==> config.mk <==
export PLATFORM = asap7
export DESIGN_NAME = axi_lite_initiator_flat
export DESIGN_NICKNAME = d
export VERILOG_FILES = /design/src/rtl/axi_lite_initiator_pkg.sv /design/src/rtl/axi_bus.sv /design/src/rtl/axi_lite_initiator.sv /design/src/flat_wrapper.sv
export SDC_FILE = /design/constraint.sdc
export NUM_CORES = 1
export LEC_CHECK = 0
export BUFFER_PORTS_ARGS = -buffer_cell BUFx2_ASAP7_75t_R
export CORE_AREA = 1 1 19.5 19.7
export CORNER = TC
export DETAILED_ROUTE_END_ITERATION = 10
export DIE_AREA = 0 0 20.5 20.7
export GPL_TIMING_DRIVEN = 1
export PLACE_DENSITY = 0.75
export SYNTH_ARGS = -nofsm -noshare
export SYNTH_HDL_FRONTEND = slang
export SYNTH_SLANG_ARGS = --single-unit
==> constraint.sdc <==
# times in ps, capacitances in fF
create_clock -name clk_i -period 540 [get_ports clk_i]
set_clock_uncertainty 10 [all_clocks]
set_input_delay 54 -clock clk_i [delete_from_list [all_inputs] [get_ports clk_i]]
set_output_delay 54 -clock clk_i [all_outputs]
set_load 5 [all_outputs]
==> src/rtl/axi_lite_initiator_pkg.sv <==
// Shared types and AXI encodings for the single-outstanding AXI4-Lite initiator.
package axi_lite_initiator_pkg;

    typedef enum logic [2:0] {
        IDLE    = 3'd0,
        WRITE   = 3'd1,
        WRITE_B = 3'd2,
        READ_AR = 3'd3,
        READ_R  = 3'd4
    } state_e;

    localparam logic [1:0] RESP_OKAY   = 2'b00;
    localparam logic [1:0] RESP_EXOKAY = 2'b01;
    localparam logic [1:0] RESP_SLVERR = 2'b10;
    localparam logic [1:0] RESP_DECERR = 2'b11;

    localparam logic [1:0] BURST_INCR = 2'b01;
    localparam logic [2:0] SIZE_8B    = 3'd3;

    // SLVERR and DECERR both have the upper response bit set.
    function automatic logic resp_is_err(input logic [1:0] resp);
        return resp[1];
    endfunction

endpackage

==> src/rtl/axi_bus.sv <==
// Generic AXI4 bus bundle with master and slave views, shared by initiator and peripherals.
interface AXI_BUS #(
    parameter int unsigned AXI_ADDR_WIDTH = 64,
    parameter int unsigned AXI_DATA_WIDTH = 64,
    parameter int unsigned AXI_ID_WIDTH   = 10,
    parameter int unsigned AXI_USER_WIDTH = 1
);
    localparam int unsigned AXI_STRB_WIDTH = AXI_DATA_WIDTH / 8;

    logic [AXI_ID_WIDTH-1:0]   aw_id;
    logic [AXI_ADDR_WIDTH-1:0] aw_addr;
    logic [7:0]                aw_len;
    logic [2:0]                aw_size;
    logic [1:0]                aw_burst;
    logic                      aw_lock;
    logic [3:0]                aw_cache;
    logic [2:0]                aw_prot;
    logic [3:0]                aw_qos;
    logic [3:0]                aw_region;
    logic [5:0]                aw_atop;
    logic [AXI_USER_WIDTH-1:0] aw_user;
    logic                      aw_valid;
    logic                      aw_ready;

    logic [AXI_DATA_WIDTH-1:0] w_data;
    logic [AXI_STRB_WIDTH-1:0] w_strb;
    logic                      w_last;
    logic [AXI_USER_WIDTH-1:0] w_user;
    logic                      w_valid;
    logic                      w_ready;

    logic [AXI_ID_WIDTH-1:0]   b_id;
    logic [1:0]                b_resp;
    logic [AXI_USER_WIDTH-1:0] b_user;
    logic                      b_valid;
    logic                      b_ready;

    logic [AXI_ID_WIDTH-1:0]   ar_id;
    logic [AXI_ADDR_WIDTH-1:0] ar_addr;
    logic [7:0]                ar_len;
    logic [2:0]                ar_size;
    logic [1:0]                ar_burst;
    logic                      ar_lock;
    logic [3:0]                ar_cache;
    logic [2:0]                ar_prot;
    logic [3:0]                ar_qos;
    logic [3:0]                ar_region;
    logic [AXI_USER_WIDTH-1:0] ar_user;
    logic                      ar_valid;
    logic                      ar_ready;

    logic [AXI_ID_WIDTH-1:0]   r_id;
    logic [AXI_DATA_WIDTH-1:0] r_data;
    logic [1:0]                r_resp;
    logic                      r_last;
    logic [AXI_USER_WIDTH-1:0] r_user;
    logic                      r_valid;
    logic                      r_ready;

    modport Master (
        output aw_id, aw_addr, aw_len, aw_size, aw_burst, aw_lock, aw_cache, aw_prot,
               aw_qos, aw_region, aw_atop, aw_user, aw_valid,
        input  aw_ready,
        output w_data, w_strb, w_last, w_user, w_valid,
        input  w_ready,
        input  b_id, b_resp, b_user, b_valid,
        output b_ready,
        output ar_id, ar_addr, ar_len, ar_size, ar_burst, ar_lock, ar_cache, ar_prot,
               ar_qos, ar_region, ar_user, ar_valid,
        input  ar_ready,
        input  r_id, r_data, r_resp, r_last, r_user, r_valid,
        output r_ready
    );

    modport Slave (
        input  aw_id, aw_addr, aw_len, aw_size, aw_burst, aw_lock, aw_cache, aw_prot,
               aw_qos, aw_region, aw_atop, aw_user, aw_valid,
        output aw_ready,
        input  w_data, w_strb, w_last, w_user, w_valid,
        output w_ready,
        output b_id, b_resp, b_user, b_valid,
        input  b_ready,
        input  ar_id, ar_addr, ar_len, ar_size, ar_burst, ar_lock, ar_cache, ar_prot,
               ar_qos, ar_region, ar_user, ar_valid,
        output ar_ready,
        output r_id, r_data, r_resp, r_last, r_user, r_valid,
        input  r_ready
    );

endinterface

==> src/rtl/axi_lite_initiator.sv <==
// Turns a req/gnt/rvalid memory port into single-beat AXI4-Lite reads and writes,
// one transaction in flight at a time.
//
//   state   | meaning
//   --------+-----------------------------------------------------------
//   IDLE    | gnt_o follows req_i; request latched on grant
//   WRITE   | AW and W offered, each until its own handshake
//   WRITE_B | waiting for the write response
//   READ_AR | AR offered until accepted
//   READ_R  | waiting for the read data beat
module axi_lite_initiator
    import axi_lite_initiator_pkg::*;
#(
    parameter int unsigned AXI_ADDR_WIDTH = 64,
    parameter int unsigned AXI_DATA_WIDTH = 64,
    parameter int unsigned AXI_ID_WIDTH   = 10
) (
    input  logic                      clk_i,
    input  logic                      rst_ni,
    input  logic                      req_i,
    input  logic                      we_i,
    input  logic [AXI_ADDR_WIDTH-1:0] addr_i,
    input  logic [63:0]               wdata_i,
    input  logic [7:0]                be_i,
    output logic                      gnt_o,
    output logic                      rvalid_o,
    output logic [63:0]               rdata_o,
    output logic                      err_o,
    AXI_BUS.Master                    master
);

    if (AXI_DATA_WIDTH != 64) begin : g_bad_data_width
        $fatal(1, "axi_lite_initiator: AXI_DATA_WIDTH must be 64");
    end

    state_e                    state_q, state_d;
    logic                      aw_done_q, aw_done_d;
    logic                      w_done_q, w_done_d;
    logic [AXI_ADDR_WIDTH-1:0] addr_q, addr_d;
    logic [63:0]               wdata_q, wdata_d;
    logic [7:0]                strb_q, strb_d;
    logic [63:0]               rdata_q, rdata_d;
    logic                      err_q, err_d;
    logic                      rvalid_q, rvalid_d;

    logic aw_valid, w_valid, b_ready, ar_valid, r_ready;

    always_ff @(posedge clk_i or negedge rst_ni) begin
        if (!rst_ni) begin
            state_q   <= IDLE;
            aw_done_q <= 1'b0;
            w_done_q  <= 1'b0;
            addr_q    <= '0;
            wdata_q   <= '0;
            strb_q    <= '0;
            rdata_q   <= '0;
            err_q     <= 1'b0;
            rvalid_q  <= 1'b0;
        end else begin
            state_q   <= state_d;
            aw_done_q <= aw_done_d;
            w_done_q  <= w_done_d;
            addr_q    <= addr_d;
            wdata_q   <= wdata_d;
            strb_q    <= strb_d;
            rdata_q   <= rdata_d;
            err_q     <= err_d;
            rvalid_q  <= rvalid_d;
        end
    end

    always_comb begin
        state_d   = state_q;
        aw_done_d = aw_done_q;
        w_done_d  = w_done_q;
        addr_d    = addr_q;
        wdata_d   = wdata_q;
        strb_d    = strb_q;
        rdata_d   = rdata_q;
        err_d     = err_q;
        rvalid_d  = 1'b0;
        gnt_o     = 1'b0;
        aw_valid  = 1'b0;
        w_valid   = 1'b0;
        b_ready   = 1'b0;
        ar_valid  = 1'b0;
        r_ready   = 1'b0;

        unique case (state_q)
            IDLE: begin
                gnt_o = req_i;
                if (req_i) begin
                    addr_d  = addr_i;
                    wdata_d = wdata_i;
                    strb_d  = be_i;
                    state_d = we_i ? WRITE : READ_AR;
                end
            end
            WRITE: begin
                // Valids come only from the done flags, never from ready.
                aw_valid = !aw_done_q;
                w_valid  = !w_done_q;
                if (aw_valid && master.aw_ready) aw_done_d = 1'b1;
                if (w_valid && master.w_ready)   w_done_d  = 1'b1;
                if (aw_done_d && w_done_d) begin
                    aw_done_d = 1'b0;
                    w_done_d  = 1'b0;
                    state_d   = WRITE_B;
                end
            end
            WRITE_B: begin
                b_ready = 1'b1;
                if (master.b_valid) begin
                    err_d    = resp_is_err(master.b_resp);
                    rvalid_d = 1'b1;
                    state_d  = IDLE;
                end
            end
            READ_AR: begin
                ar_valid = 1'b1;
                if (master.ar_ready) state_d = READ_R;
            end
            READ_R: begin
                r_ready = 1'b1;
                if (master.r_valid) begin
                    rdata_d  = master.r_data;
                    err_d    = resp_is_err(master.r_resp);
                    rvalid_d = 1'b1;
                    state_d  = IDLE;
                end
            end
            default: state_d = IDLE;
        endcase
    end

    assign rvalid_o = rvalid_q;
    assign rdata_o  = rdata_q;
    assign err_o    = err_q;

    assign master.aw_id     = {AXI_ID_WIDTH{1'b0}};
    assign master.aw_addr   = addr_q;
    assign master.aw_len    = 8'd0;
    assign master.aw_size   = SIZE_8B;
    assign master.aw_burst  = BURST_INCR;
    assign master.aw_lock   = 1'b0;
    assign master.aw_cache  = 4'd0;
    assign master.aw_prot   = 3'd0;
    assign master.aw_qos    = 4'd0;
    assign master.aw_region = 4'd0;
    assign master.aw_atop   = 6'd0;
    assign master.aw_user   = '0;
    assign master.aw_valid  = aw_valid;

    assign master.w_data  = wdata_q;
    assign master.w_strb  = strb_q;
    assign master.w_last  = 1'b1;
    assign master.w_user  = '0;
    assign master.w_valid = w_valid;

    assign master.b_ready = b_ready;

    assign master.ar_id     = {AXI_ID_WIDTH{1'b0}};
    assign master.ar_addr   = addr_q;
    assign master.ar_len    = 8'd0;
    assign master.ar_size   = SIZE_8B;
    assign master.ar_burst  = BURST_INCR;
    assign master.ar_lock   = 1'b0;
    assign master.ar_cache  = 4'd0;
    assign master.ar_prot   = 3'd0;
    assign master.ar_qos    = 4'd0;
    assign master.ar_region = 4'd0;
    assign master.ar_user   = '0;
    assign master.ar_valid  = ar_valid;

    assign master.r_ready = r_ready;

endmodule
==> src/flat_wrapper.sv <==
// flat-port wrapper written by rule: the top's interface ports become plain ports
module axi_lite_initiator_flat import axi_lite_initiator_pkg::*;
#(
    parameter int unsigned AXI_ADDR_WIDTH = 64,
    parameter int unsigned AXI_DATA_WIDTH = 64,
    parameter int unsigned AXI_ID_WIDTH   = 10
)
  (clk_i, rst_ni, req_i, we_i, addr_i, wdata_i, be_i, gnt_o, rvalid_o, rdata_o, err_o, master_aw_id, master_aw_addr, master_aw_len, master_aw_size, master_aw_burst, master_aw_lock, master_aw_cache, master_aw_prot, master_aw_qos, master_aw_region, master_aw_atop, master_aw_user, master_aw_valid, master_aw_ready, master_w_data, master_w_strb, master_w_last, master_w_user, master_w_valid, master_w_ready, master_b_id, master_b_resp, master_b_user, master_b_valid, master_b_ready, master_ar_id, master_ar_addr, master_ar_len, master_ar_size, master_ar_burst, master_ar_lock, master_ar_cache, master_ar_prot, master_ar_qos, master_ar_region, master_ar_user, master_ar_valid, master_ar_ready, master_r_id, master_r_data, master_r_resp, master_r_last, master_r_user, master_r_valid, master_r_ready);
  AXI_BUS #(.AXI_ADDR_WIDTH(AXI_ADDR_WIDTH), .AXI_DATA_WIDTH(AXI_DATA_WIDTH), .AXI_ID_WIDTH(AXI_ID_WIDTH)) master_i ();
  input  logic clk_i;
  input  logic rst_ni;
  input  logic req_i;
  input  logic we_i;
  input  logic [AXI_ADDR_WIDTH-1:0] addr_i;
  input  logic [63:0] wdata_i;
  input  logic [7:0] be_i;
  output logic gnt_o;
  output logic rvalid_o;
  output logic [63:0] rdata_o;
  output logic err_o;
  output wire logic [$bits(master_i.aw_id)-1:0] master_aw_id;
  output wire logic [$bits(master_i.aw_addr)-1:0] master_aw_addr;
  output wire logic [$bits(master_i.aw_len)-1:0] master_aw_len;
  output wire logic [$bits(master_i.aw_size)-1:0] master_aw_size;
  output wire logic [$bits(master_i.aw_burst)-1:0] master_aw_burst;
  output wire logic [$bits(master_i.aw_lock)-1:0] master_aw_lock;
  output wire logic [$bits(master_i.aw_cache)-1:0] master_aw_cache;
  output wire logic [$bits(master_i.aw_prot)-1:0] master_aw_prot;
  output wire logic [$bits(master_i.aw_qos)-1:0] master_aw_qos;
  output wire logic [$bits(master_i.aw_region)-1:0] master_aw_region;
  output wire logic [$bits(master_i.aw_atop)-1:0] master_aw_atop;
  output wire logic [$bits(master_i.aw_user)-1:0] master_aw_user;
  output wire logic [$bits(master_i.aw_valid)-1:0] master_aw_valid;
  input wire logic [$bits(master_i.aw_ready)-1:0] master_aw_ready;
  output wire logic [$bits(master_i.w_data)-1:0] master_w_data;
  output wire logic [$bits(master_i.w_strb)-1:0] master_w_strb;
  output wire logic [$bits(master_i.w_last)-1:0] master_w_last;
  output wire logic [$bits(master_i.w_user)-1:0] master_w_user;
  output wire logic [$bits(master_i.w_valid)-1:0] master_w_valid;
  input wire logic [$bits(master_i.w_ready)-1:0] master_w_ready;
  input wire logic [$bits(master_i.b_id)-1:0] master_b_id;
  input wire logic [$bits(master_i.b_resp)-1:0] master_b_resp;
  input wire logic [$bits(master_i.b_user)-1:0] master_b_user;
  input wire logic [$bits(master_i.b_valid)-1:0] master_b_valid;
  output wire logic [$bits(master_i.b_ready)-1:0] master_b_ready;
  output wire logic [$bits(master_i.ar_id)-1:0] master_ar_id;
  output wire logic [$bits(master_i.ar_addr)-1:0] master_ar_addr;
  output wire logic [$bits(master_i.ar_len)-1:0] master_ar_len;
  output wire logic [$bits(master_i.ar_size)-1:0] master_ar_size;
  output wire logic [$bits(master_i.ar_burst)-1:0] master_ar_burst;
  output wire logic [$bits(master_i.ar_lock)-1:0] master_ar_lock;
  output wire logic [$bits(master_i.ar_cache)-1:0] master_ar_cache;
  output wire logic [$bits(master_i.ar_prot)-1:0] master_ar_prot;
  output wire logic [$bits(master_i.ar_qos)-1:0] master_ar_qos;
  output wire logic [$bits(master_i.ar_region)-1:0] master_ar_region;
  output wire logic [$bits(master_i.ar_user)-1:0] master_ar_user;
  output wire logic [$bits(master_i.ar_valid)-1:0] master_ar_valid;
  input wire logic [$bits(master_i.ar_ready)-1:0] master_ar_ready;
  input wire logic [$bits(master_i.r_id)-1:0] master_r_id;
  input wire logic [$bits(master_i.r_data)-1:0] master_r_data;
  input wire logic [$bits(master_i.r_resp)-1:0] master_r_resp;
  input wire logic [$bits(master_i.r_last)-1:0] master_r_last;
  input wire logic [$bits(master_i.r_user)-1:0] master_r_user;
  input wire logic [$bits(master_i.r_valid)-1:0] master_r_valid;
  output wire logic [$bits(master_i.r_ready)-1:0] master_r_ready;
  assign master_aw_id = master_i.aw_id;
  assign master_aw_addr = master_i.aw_addr;
  assign master_aw_len = master_i.aw_len;
  assign master_aw_size = master_i.aw_size;
  assign master_aw_burst = master_i.aw_burst;
  assign master_aw_lock = master_i.aw_lock;
  assign master_aw_cache = master_i.aw_cache;
  assign master_aw_prot = master_i.aw_prot;
  assign master_aw_qos = master_i.aw_qos;
  assign master_aw_region = master_i.aw_region;
  assign master_aw_atop = master_i.aw_atop;
  assign master_aw_user = master_i.aw_user;
  assign master_aw_valid = master_i.aw_valid;
  assign master_i.aw_ready = master_aw_ready;
  assign master_w_data = master_i.w_data;
  assign master_w_strb = master_i.w_strb;
  assign master_w_last = master_i.w_last;
  assign master_w_user = master_i.w_user;
  assign master_w_valid = master_i.w_valid;
  assign master_i.w_ready = master_w_ready;
  assign master_i.b_id = master_b_id;
  assign master_i.b_resp = master_b_resp;
  assign master_i.b_user = master_b_user;
  assign master_i.b_valid = master_b_valid;
  assign master_b_ready = master_i.b_ready;
  assign master_ar_id = master_i.ar_id;
  assign master_ar_addr = master_i.ar_addr;
  assign master_ar_len = master_i.ar_len;
  assign master_ar_size = master_i.ar_size;
  assign master_ar_burst = master_i.ar_burst;
  assign master_ar_lock = master_i.ar_lock;
  assign master_ar_cache = master_i.ar_cache;
  assign master_ar_prot = master_i.ar_prot;
  assign master_ar_qos = master_i.ar_qos;
  assign master_ar_region = master_i.ar_region;
  assign master_ar_user = master_i.ar_user;
  assign master_ar_valid = master_i.ar_valid;
  assign master_i.ar_ready = master_ar_ready;
  assign master_i.r_id = master_r_id;
  assign master_i.r_data = master_r_data;
  assign master_i.r_resp = master_r_resp;
  assign master_i.r_last = master_r_last;
  assign master_i.r_user = master_r_user;
  assign master_i.r_valid = master_r_valid;
  assign master_r_ready = master_i.r_ready;
  axi_lite_initiator #(.AXI_ADDR_WIDTH(AXI_ADDR_WIDTH), .AXI_DATA_WIDTH(AXI_DATA_WIDTH), .AXI_ID_WIDTH(AXI_ID_WIDTH)) u_core (.clk_i(clk_i), .rst_ni(rst_ni), .req_i(req_i), .we_i(we_i), .addr_i(addr_i), .wdata_i(wdata_i), .be_i(be_i), .gnt_o(gnt_o), .rvalid_o(rvalid_o), .rdata_o(rdata_o), .err_o(err_o), .master(master_i));
endmodule
==> metrics.txt, run 1 <==
Seq pwr share=29.7%; commonest non-fill, non-tap cell in the layout=BUFx2; Seq cells post-synth=207; RSZ-0062 raised after global routing=false; die extent in y=20.7 microns; Worst setup SP type=flip-flop; FMAX=between 2000 and 2500 MHz; Worst slew margin=6.50%; vias per cell=~5.7; Post-DRT Antenna Nets=0; Post-Syn Instances=1055; number of global-route vias before repair=~12000; Unique masters post-synth=25; GR Overflow Total=0; Warnings, synthesis=1; period utilization=78.6%; DR pass1 iterations=4; share of cells above drive strength 1=approximately half; Layout Nets=2512; clock buffer count from CTS=25; post-CTS resize count=0; pin count of the biggest net entering global routing=145; Switching Fraction=44.4%; PwrDens=14000 nW/um^2; Worst Path Max Fanout=144; Worst Hold Class=in2reg; Post-CTS Setup Inserts=0; Die Span X=20.5 microns; core area=339 sq um; Comb pwr share=~60%; P&R area growth vs syn=59.4%; DR DRC count=0; routed wire length=4630 microns; min Tclk post-route=424 ps; worst slew pin tran=299 ps; Rows=68; WL/cell=~1.9 microns; status=completed; hold slack=between 5 and 6 ps; setup TNS=0 ps; critical path type=reg2reg; CTS Hold Bufs=approximately 360; Detail Placement HPWL=around 2800 microns; Iter 0 DRT Violations=443; crit path DAT=504 ps; Post-Syn Area=144 sq um; Port Buffers=482; Max-Cap Viols=0; total vias in the final route=approximately 14000; ant diodes=0; all-layer global routing usage=11.1%; WP data required=619 ps; Reg clk slew, reported paths=roughly 16 ps; htree depth=1; M3 WL=2300 microns; maximum vdd drop=3.48 mV; DRT M2 WL=1290 microns; Placer Congestion=0.571; Leak Pwr=156 nW; Hold Fails Final Rpt=0; Setup Viol. Count Final=0; Worst setup EP type=flip-flop; clock power share=between 10 and 15%; WL M4=753 microns; TritonCTS clock tree=done; Initial Utilization=42.5%; I/O pin cnt=between 500 and 600; Clock Path Buffers=3; first-pass GRT wire length=6080 microns; Mean Syn Cell Area=0.137 sq um; final slew viol count=0; commonest non-fill, non-tap cells in the layout=BUFx2, TIEHIx1, INVx1; Total Die Area=424 sq um; Clk Latency, worst-skew pair=96 ps; NetSw=approximately 1.4 mW; sequential fraction of the synthesis area=54.4%; CTS Root Cell=BUFx4; Pint=1.79 mW; number of clock sinks=207
-- stage by stage --
stage | util (%) | total power, mW | area [sq um] | setup WS, ps | cells
after CTS | 62.5 | 3.05 | 212 | 125 | 2177
after floorplan | - | 2.20 | 157 | 275 | 1348
final | 67.8 | 3.22 | 230 | 116 | 2423
after global placement | 53.0 | 2.50 | 180 | 196 | 1775
after global routing | 67.8 | 3.31 | 230 | 108 | 2423
after detailed placement | 53.0 | 2.51 | 180 | 193 | 1775
-- state kept, by name, indices dropped and copies added, names as in the netlist --
register               count
u_core.master.w_data      64
u_core.master.w_strb       8
u_core.aw_done_q           1
u_core.rvalid_o            1
u_core.err_o               1
u_core.w_done_q            1
u_core.rdata_o            64
u_core.master.ar_addr     64
u_core.state_q             3
-- power by group through the flow --
stage	registers, mW	clock network, mW	logic, mW
floorplan	0.933	0	1.27
detailed placement	0.955	0	1.56
global route	0.968	0.374	1.97
global placement	0.953	0	1.55
finish	0.957	0.357	1.91
CTS	0.947	0.357	1.74
-- Yosys cell counts, drive strengths merged --
| cell | count | share of area, % |
|---|---|---|
| AND2 | 5 | 0.34 |
| AND3 | 7 | 0.42 |
| AO21 | 202 | 12 |
| AO221 | 2 | 0.20 |
| AOI21 | 1 | 0.081 |
| AOI22 | 2 | 0.20 |
| AOI221 | 1 | 0.14 |
| BUF | 200 | 12 |
| DFFASRHQN | 207 | 54 |
| INV | 210 | 6.4 |
| NAND2 | 6 | 0.36 |
| NOR2 | 201 | 12 |
| OA21 | 3 | 0.21 |
| OA211 | 2 | 0.16 |
| OR3 | 2 | 0.12 |
| OR4 | 1 | 0.071 |
| OR5 | 1 | 0.081 |
| TIEHI | 1 | 0.030 |
| TIELO | 1 | 0.030 |
-- routing by layer --
metal  share of wire (%)  vias up  global-route usage (%)
M3                    50     1333                    22.7
M6                     0        0                       0
M2                    28     7007                    21.2
M1                     -     5146                       -
M4                    16      339                    6.20
M7                     0        -                       0
M5                   6.3        2                    4.39
-- critical path, stage by stage (launching register included) --
cell and delay, ps:
DFFASRHQNx1 88, AND2x4 30, AND3x1 57, BUFx10 56, NOR2x1 39, AO21x1 30
BUFx2 21
-- kinds of logic after synthesis --
kind of cell	count (synthesis)	synth area share, %
compound gates	213	13.3
buf+inv	410	18.6
flops	207	54.4
other cells	2	0.0607
simple gates	223	13.6
-- cell type report --
class,count,area (sq um)
fillers,1304,109
repair buffers,1101,80.8
flip-flops and latches,207,78.5
multi-input cells,436,38.8
tie cells,295,12.9
inverters,210,9.19
clock buffers,37,5.70
well taps,136,3.97
clock inverters,1,0.0729
-- final timing paths --
check	depth (start not counted)	to	slack, ps	from
min	4	u_core.master.ar_addr[5]	6	addr_i[5]
max	6	u_core.master.ar_addr[44]	116	u_core.state_q[2]
max in group asynchronous	5	u_core.master.ar_addr[40]	351	rst_ni
min in group asynchronous	4	u_core.rdata_o[2]	16	rst_ni
max reg2reg	6	u_core.master.ar_addr[44]	116	u_core.state_q[2]
min reg2reg	2	u_core.rdata_o[33]	62	u_core.rdata_o[33]
(Power assumes the default switching activity.)
==> run 2: changes to the inputs <==
--- a/config.mk
+++ b/config.mk
@@ -5,11 +5,12 @@
 export SDC_FILE = /design/constraint.sdc
 export NUM_CORES = 1
 export LEC_CHECK = 0
+export ABC_AREA = 1
 export BUFFER_PORTS_ARGS = -buffer_cell BUFx2_ASAP7_75t_R
-export CORE_AREA = 1 1 19.5 19.7
+export CORE_AREA = 1 1 19.6 19.8
 export CORNER = TC
 export DETAILED_ROUTE_END_ITERATION = 10
-export DIE_AREA = 0 0 20.5 20.7
+export DIE_AREA = 0 0 20.6 20.8
 export GPL_TIMING_DRIVEN = 1
 export PLACE_DENSITY = 0.75
 export SYNTH_ARGS = -nofsm -noshare
==> constraint.sdc (replaced) <==
# times in ps, capacitances in fF
create_clock -name clk_i -period 420 [get_ports clk_i]
set_clock_uncertainty 10 [all_clocks]
set_input_delay 42 -clock clk_i [delete_from_list [all_inputs] [get_ports clk_i]]
set_output_delay 42 -clock clk_i [all_outputs]
set_load 5 [all_outputs]
==> run 2 against run 1 <==
Against the previous run:
- via count is 11% higher
- sequential cell count unchanged
- synthesized cell count increased by 2.9%
- sequential power rose by 12%
- count of clock-buffer cells in the layout increased by 6
- routed wire length grew 10%
- hold slack worse by 1.6 ps
- global-route usage up 1.2 points
- critical path type is now reg2out
- clock power increased by 42%
- die area grew 0.97%
- largest power group unchanged
- final area is 1.6% higher
- worst setup slack got worse by 85 ps
==> metrics.txt, run 2 <==
crit path from=u_core.state_q[0]; first-pass GRT wire length=6800 microns; WP data required=between 300 and 400 ps; Detail Placement HPWL=between 2000 and 3000 microns; Synth area leader=DFFASRHQNx1; Worst slew margin=31.9%; Area after DPL=around 180 sq um; worst hold start=master_b_valid; DR pass1 iterations=4; Max-Cap Viols=0; htree depth=1; worst slew pin tran=218 ps; DR DRC count=0; clock buffer count from CTS=25; RR Endpoint=u_core.master.ar_addr[45]; top post-synthesis cells by count=INVx1, DFFASRHQNx1, AND3x1, BUFx2, AO21x1; Post-Syn Area=146 sq um; Final Non-Filler Cells=2451; share of cells above drive strength 1=52.2%; Fillers=approximately 1300; commonest non-fill, non-tap cells in the layout=BUFx2, INVx1, TIEHIx1; Finished Cell Area=234 sq um; Post-DRT Antenna Nets=0; maximum vdd drop=4.80 mV; Reg clk slew, reported paths=roughly 16 ps; status=completed; TritonCTS clock tree=done; Port Buffers=482; min Tclk post-route=389 ps; Synth area leaders=DFFASRHQNx1, AND3x1, AO21x1; ant diodes=0; I/O pin cnt=596; placed cells=between 1500 and 2000; Worst Hold Depth=7; commonest non-fill, non-tap cell in the layout=BUFx2; final slew viol count=0; number of clock sinks=207; Seq cells post-synth=207; crit path DAT=337 ps; WL/cell=2.09 microns; total vias in the final route=about 15000; Crit Reg-Reg Startpoint=u_core.state_q[2]; Total Die Area=428 sq um; R2R cell count=6; GR Overflow Total=0; Worst setup SP type=flip-flop; FMAX=2570 MHz; count leader, synth=INVx1; Clock Path Buffers=3; critical path type=reg2out; Setup Viol. Count Final=0; number of global-route vias before repair=13200; top_reg_cell synth=DFFASRHQNx1; PwrDens=16400 nW/um^2; sequential fraction of the synthesis area=53.8%; RSZ-0062 raised after global routing=false; Rows=69; pin count of the biggest net entering global routing=84; die extent in y=20.8 microns; Worst Hold Class=in2reg; post-synth top area share=53.8%; core area=345 sq um; vias per cell=6.25; CTS Root Cell=BUFx4; Iter 0 DRT Violations=378; Warnings, synthesis=1; Die Span X=20.6 microns; Placer Congestion=0.585; Hold Fails Final Rpt=0; Worst setup EP type=primary output; Post-Syn Instances=1086; Mean Syn Cell Area=0.134 sq um; Hold EP=u_core.state_q[1]; Clk Latency, worst-skew pair=99 ps; Layout Nets=around 2500; Initial Utilization=42.2%; share of flip-flops with an asynchronous set or reset=100%; flop2flop setup slack=57 ps; P&R area growth vs syn=60.3%; Leak Pwr=177 nW; period utilization=just over 90%; Unique masters post-synth=32; setup TNS=0 ps; routed wire length=5120 microns; Worst Path Max Fanout=67; all-layer global routing usage=12.2%
[run 2: changes by cell type after synthesis, moves of 3 or more]
cell | before | now
BUFx12f | 11 | 5
NOR2x1 | 201 | 8
AO21x2 | 3 | 40
AO21x1 | 199 | 161
AND3x1 | 7 | 201
NAND3x1 | 0 | 3
NOR2x2 | 0 | 3
OAI21x1 | 0 | 4
BUFx2 | 164 | 193
BUFx6f | 9 | 2
BUFx4f | 5 | 1
INVx1 | 210 | 215
BUFx3 | 11 | 16
[run 2: worst max-delay path by stage]
stage,to,slack (ps),depth (start not counted)
after floorplan,u_core.master.w_data[30],158,7
after global placement,u_core.rdata_o[29],96,6
after detailed placement,u_core.master.w_data[40],93,6
after CTS,master_r_ready,29,4
after global routing,master_r_ready,14,4
final,master_r_ready,31,4
[run 2: stage by stage]
step | hold slack (ps) | utilization (%) | setup slack [ps] | power (mW)
3_3_place_gp | 49.4 | 52.8 | 96.0 | 3.10
2_1_floorplan | 10.8 | - | 158 | 2.68
6_report | 4.02 | 67.7 | 30.7 | 3.83
3_5_place_dp | 51.2 | 52.8 | 92.6 | 3.11
5_1_grt | -0.448 | 67.7 | 14.1 | 3.93
4_1_cts | -36.4 | 62.6 | 29.1 | 3.70
[run 2: what timing repair did]
action,CTS,global route
hold buffers,369,242
setup buffers,0,0
endpoints found under the hold margin,275,85
[run 2: worst max-delay path, cell delays in order, from the launching register on]
cell,delay (ps)
DFFASRHQNx1,82
NAND2x2,38
NOR2x2,17
BUFx6f,47
BUFx2,45
[run 2: cell type report]
type	count	area (sq um)	share of cell area, %
multi-input cells	442	40.3	17.3
clock inverters	2	0.146	0.0624
well taps	138	4.02	1.72
repair buffers	1106	81.5	34.9
flip-flops and latches	207	78.5	33.6
inverters	218	9.64	4.13
tie cells	295	12.9	5.52
clock buffers	43	6.58	2.81
[run 2: per-layer routing]
metal,share of wire [%],global-route usage [%],wire length (microns)
M2,27,25.0,1380
M3,50,24.5,2580
M4,15,4.87,769
M5,7.6,5.76,390
M6,0,0,0
M7,0,0.0658,0
[run 2: where the power goes]
| part | internal (mW) | switching (mW) |
|---|---|---|
| clock | 0.294 | 0.214 |
| sequential | 0.970 | 0.101 |
| combinational | 0.823 | 1.43 |
[run 2: logic make-up (layout without fill, tap and decap cells)]
group	after synthesis	count (layout)	share of synthesized area, %
flops	207	207	53.8
simple gates	232	232	14.4
buf+inv	435	1369	18.4
compound gates	210	210	13.2
other cells	2	295	0.0600
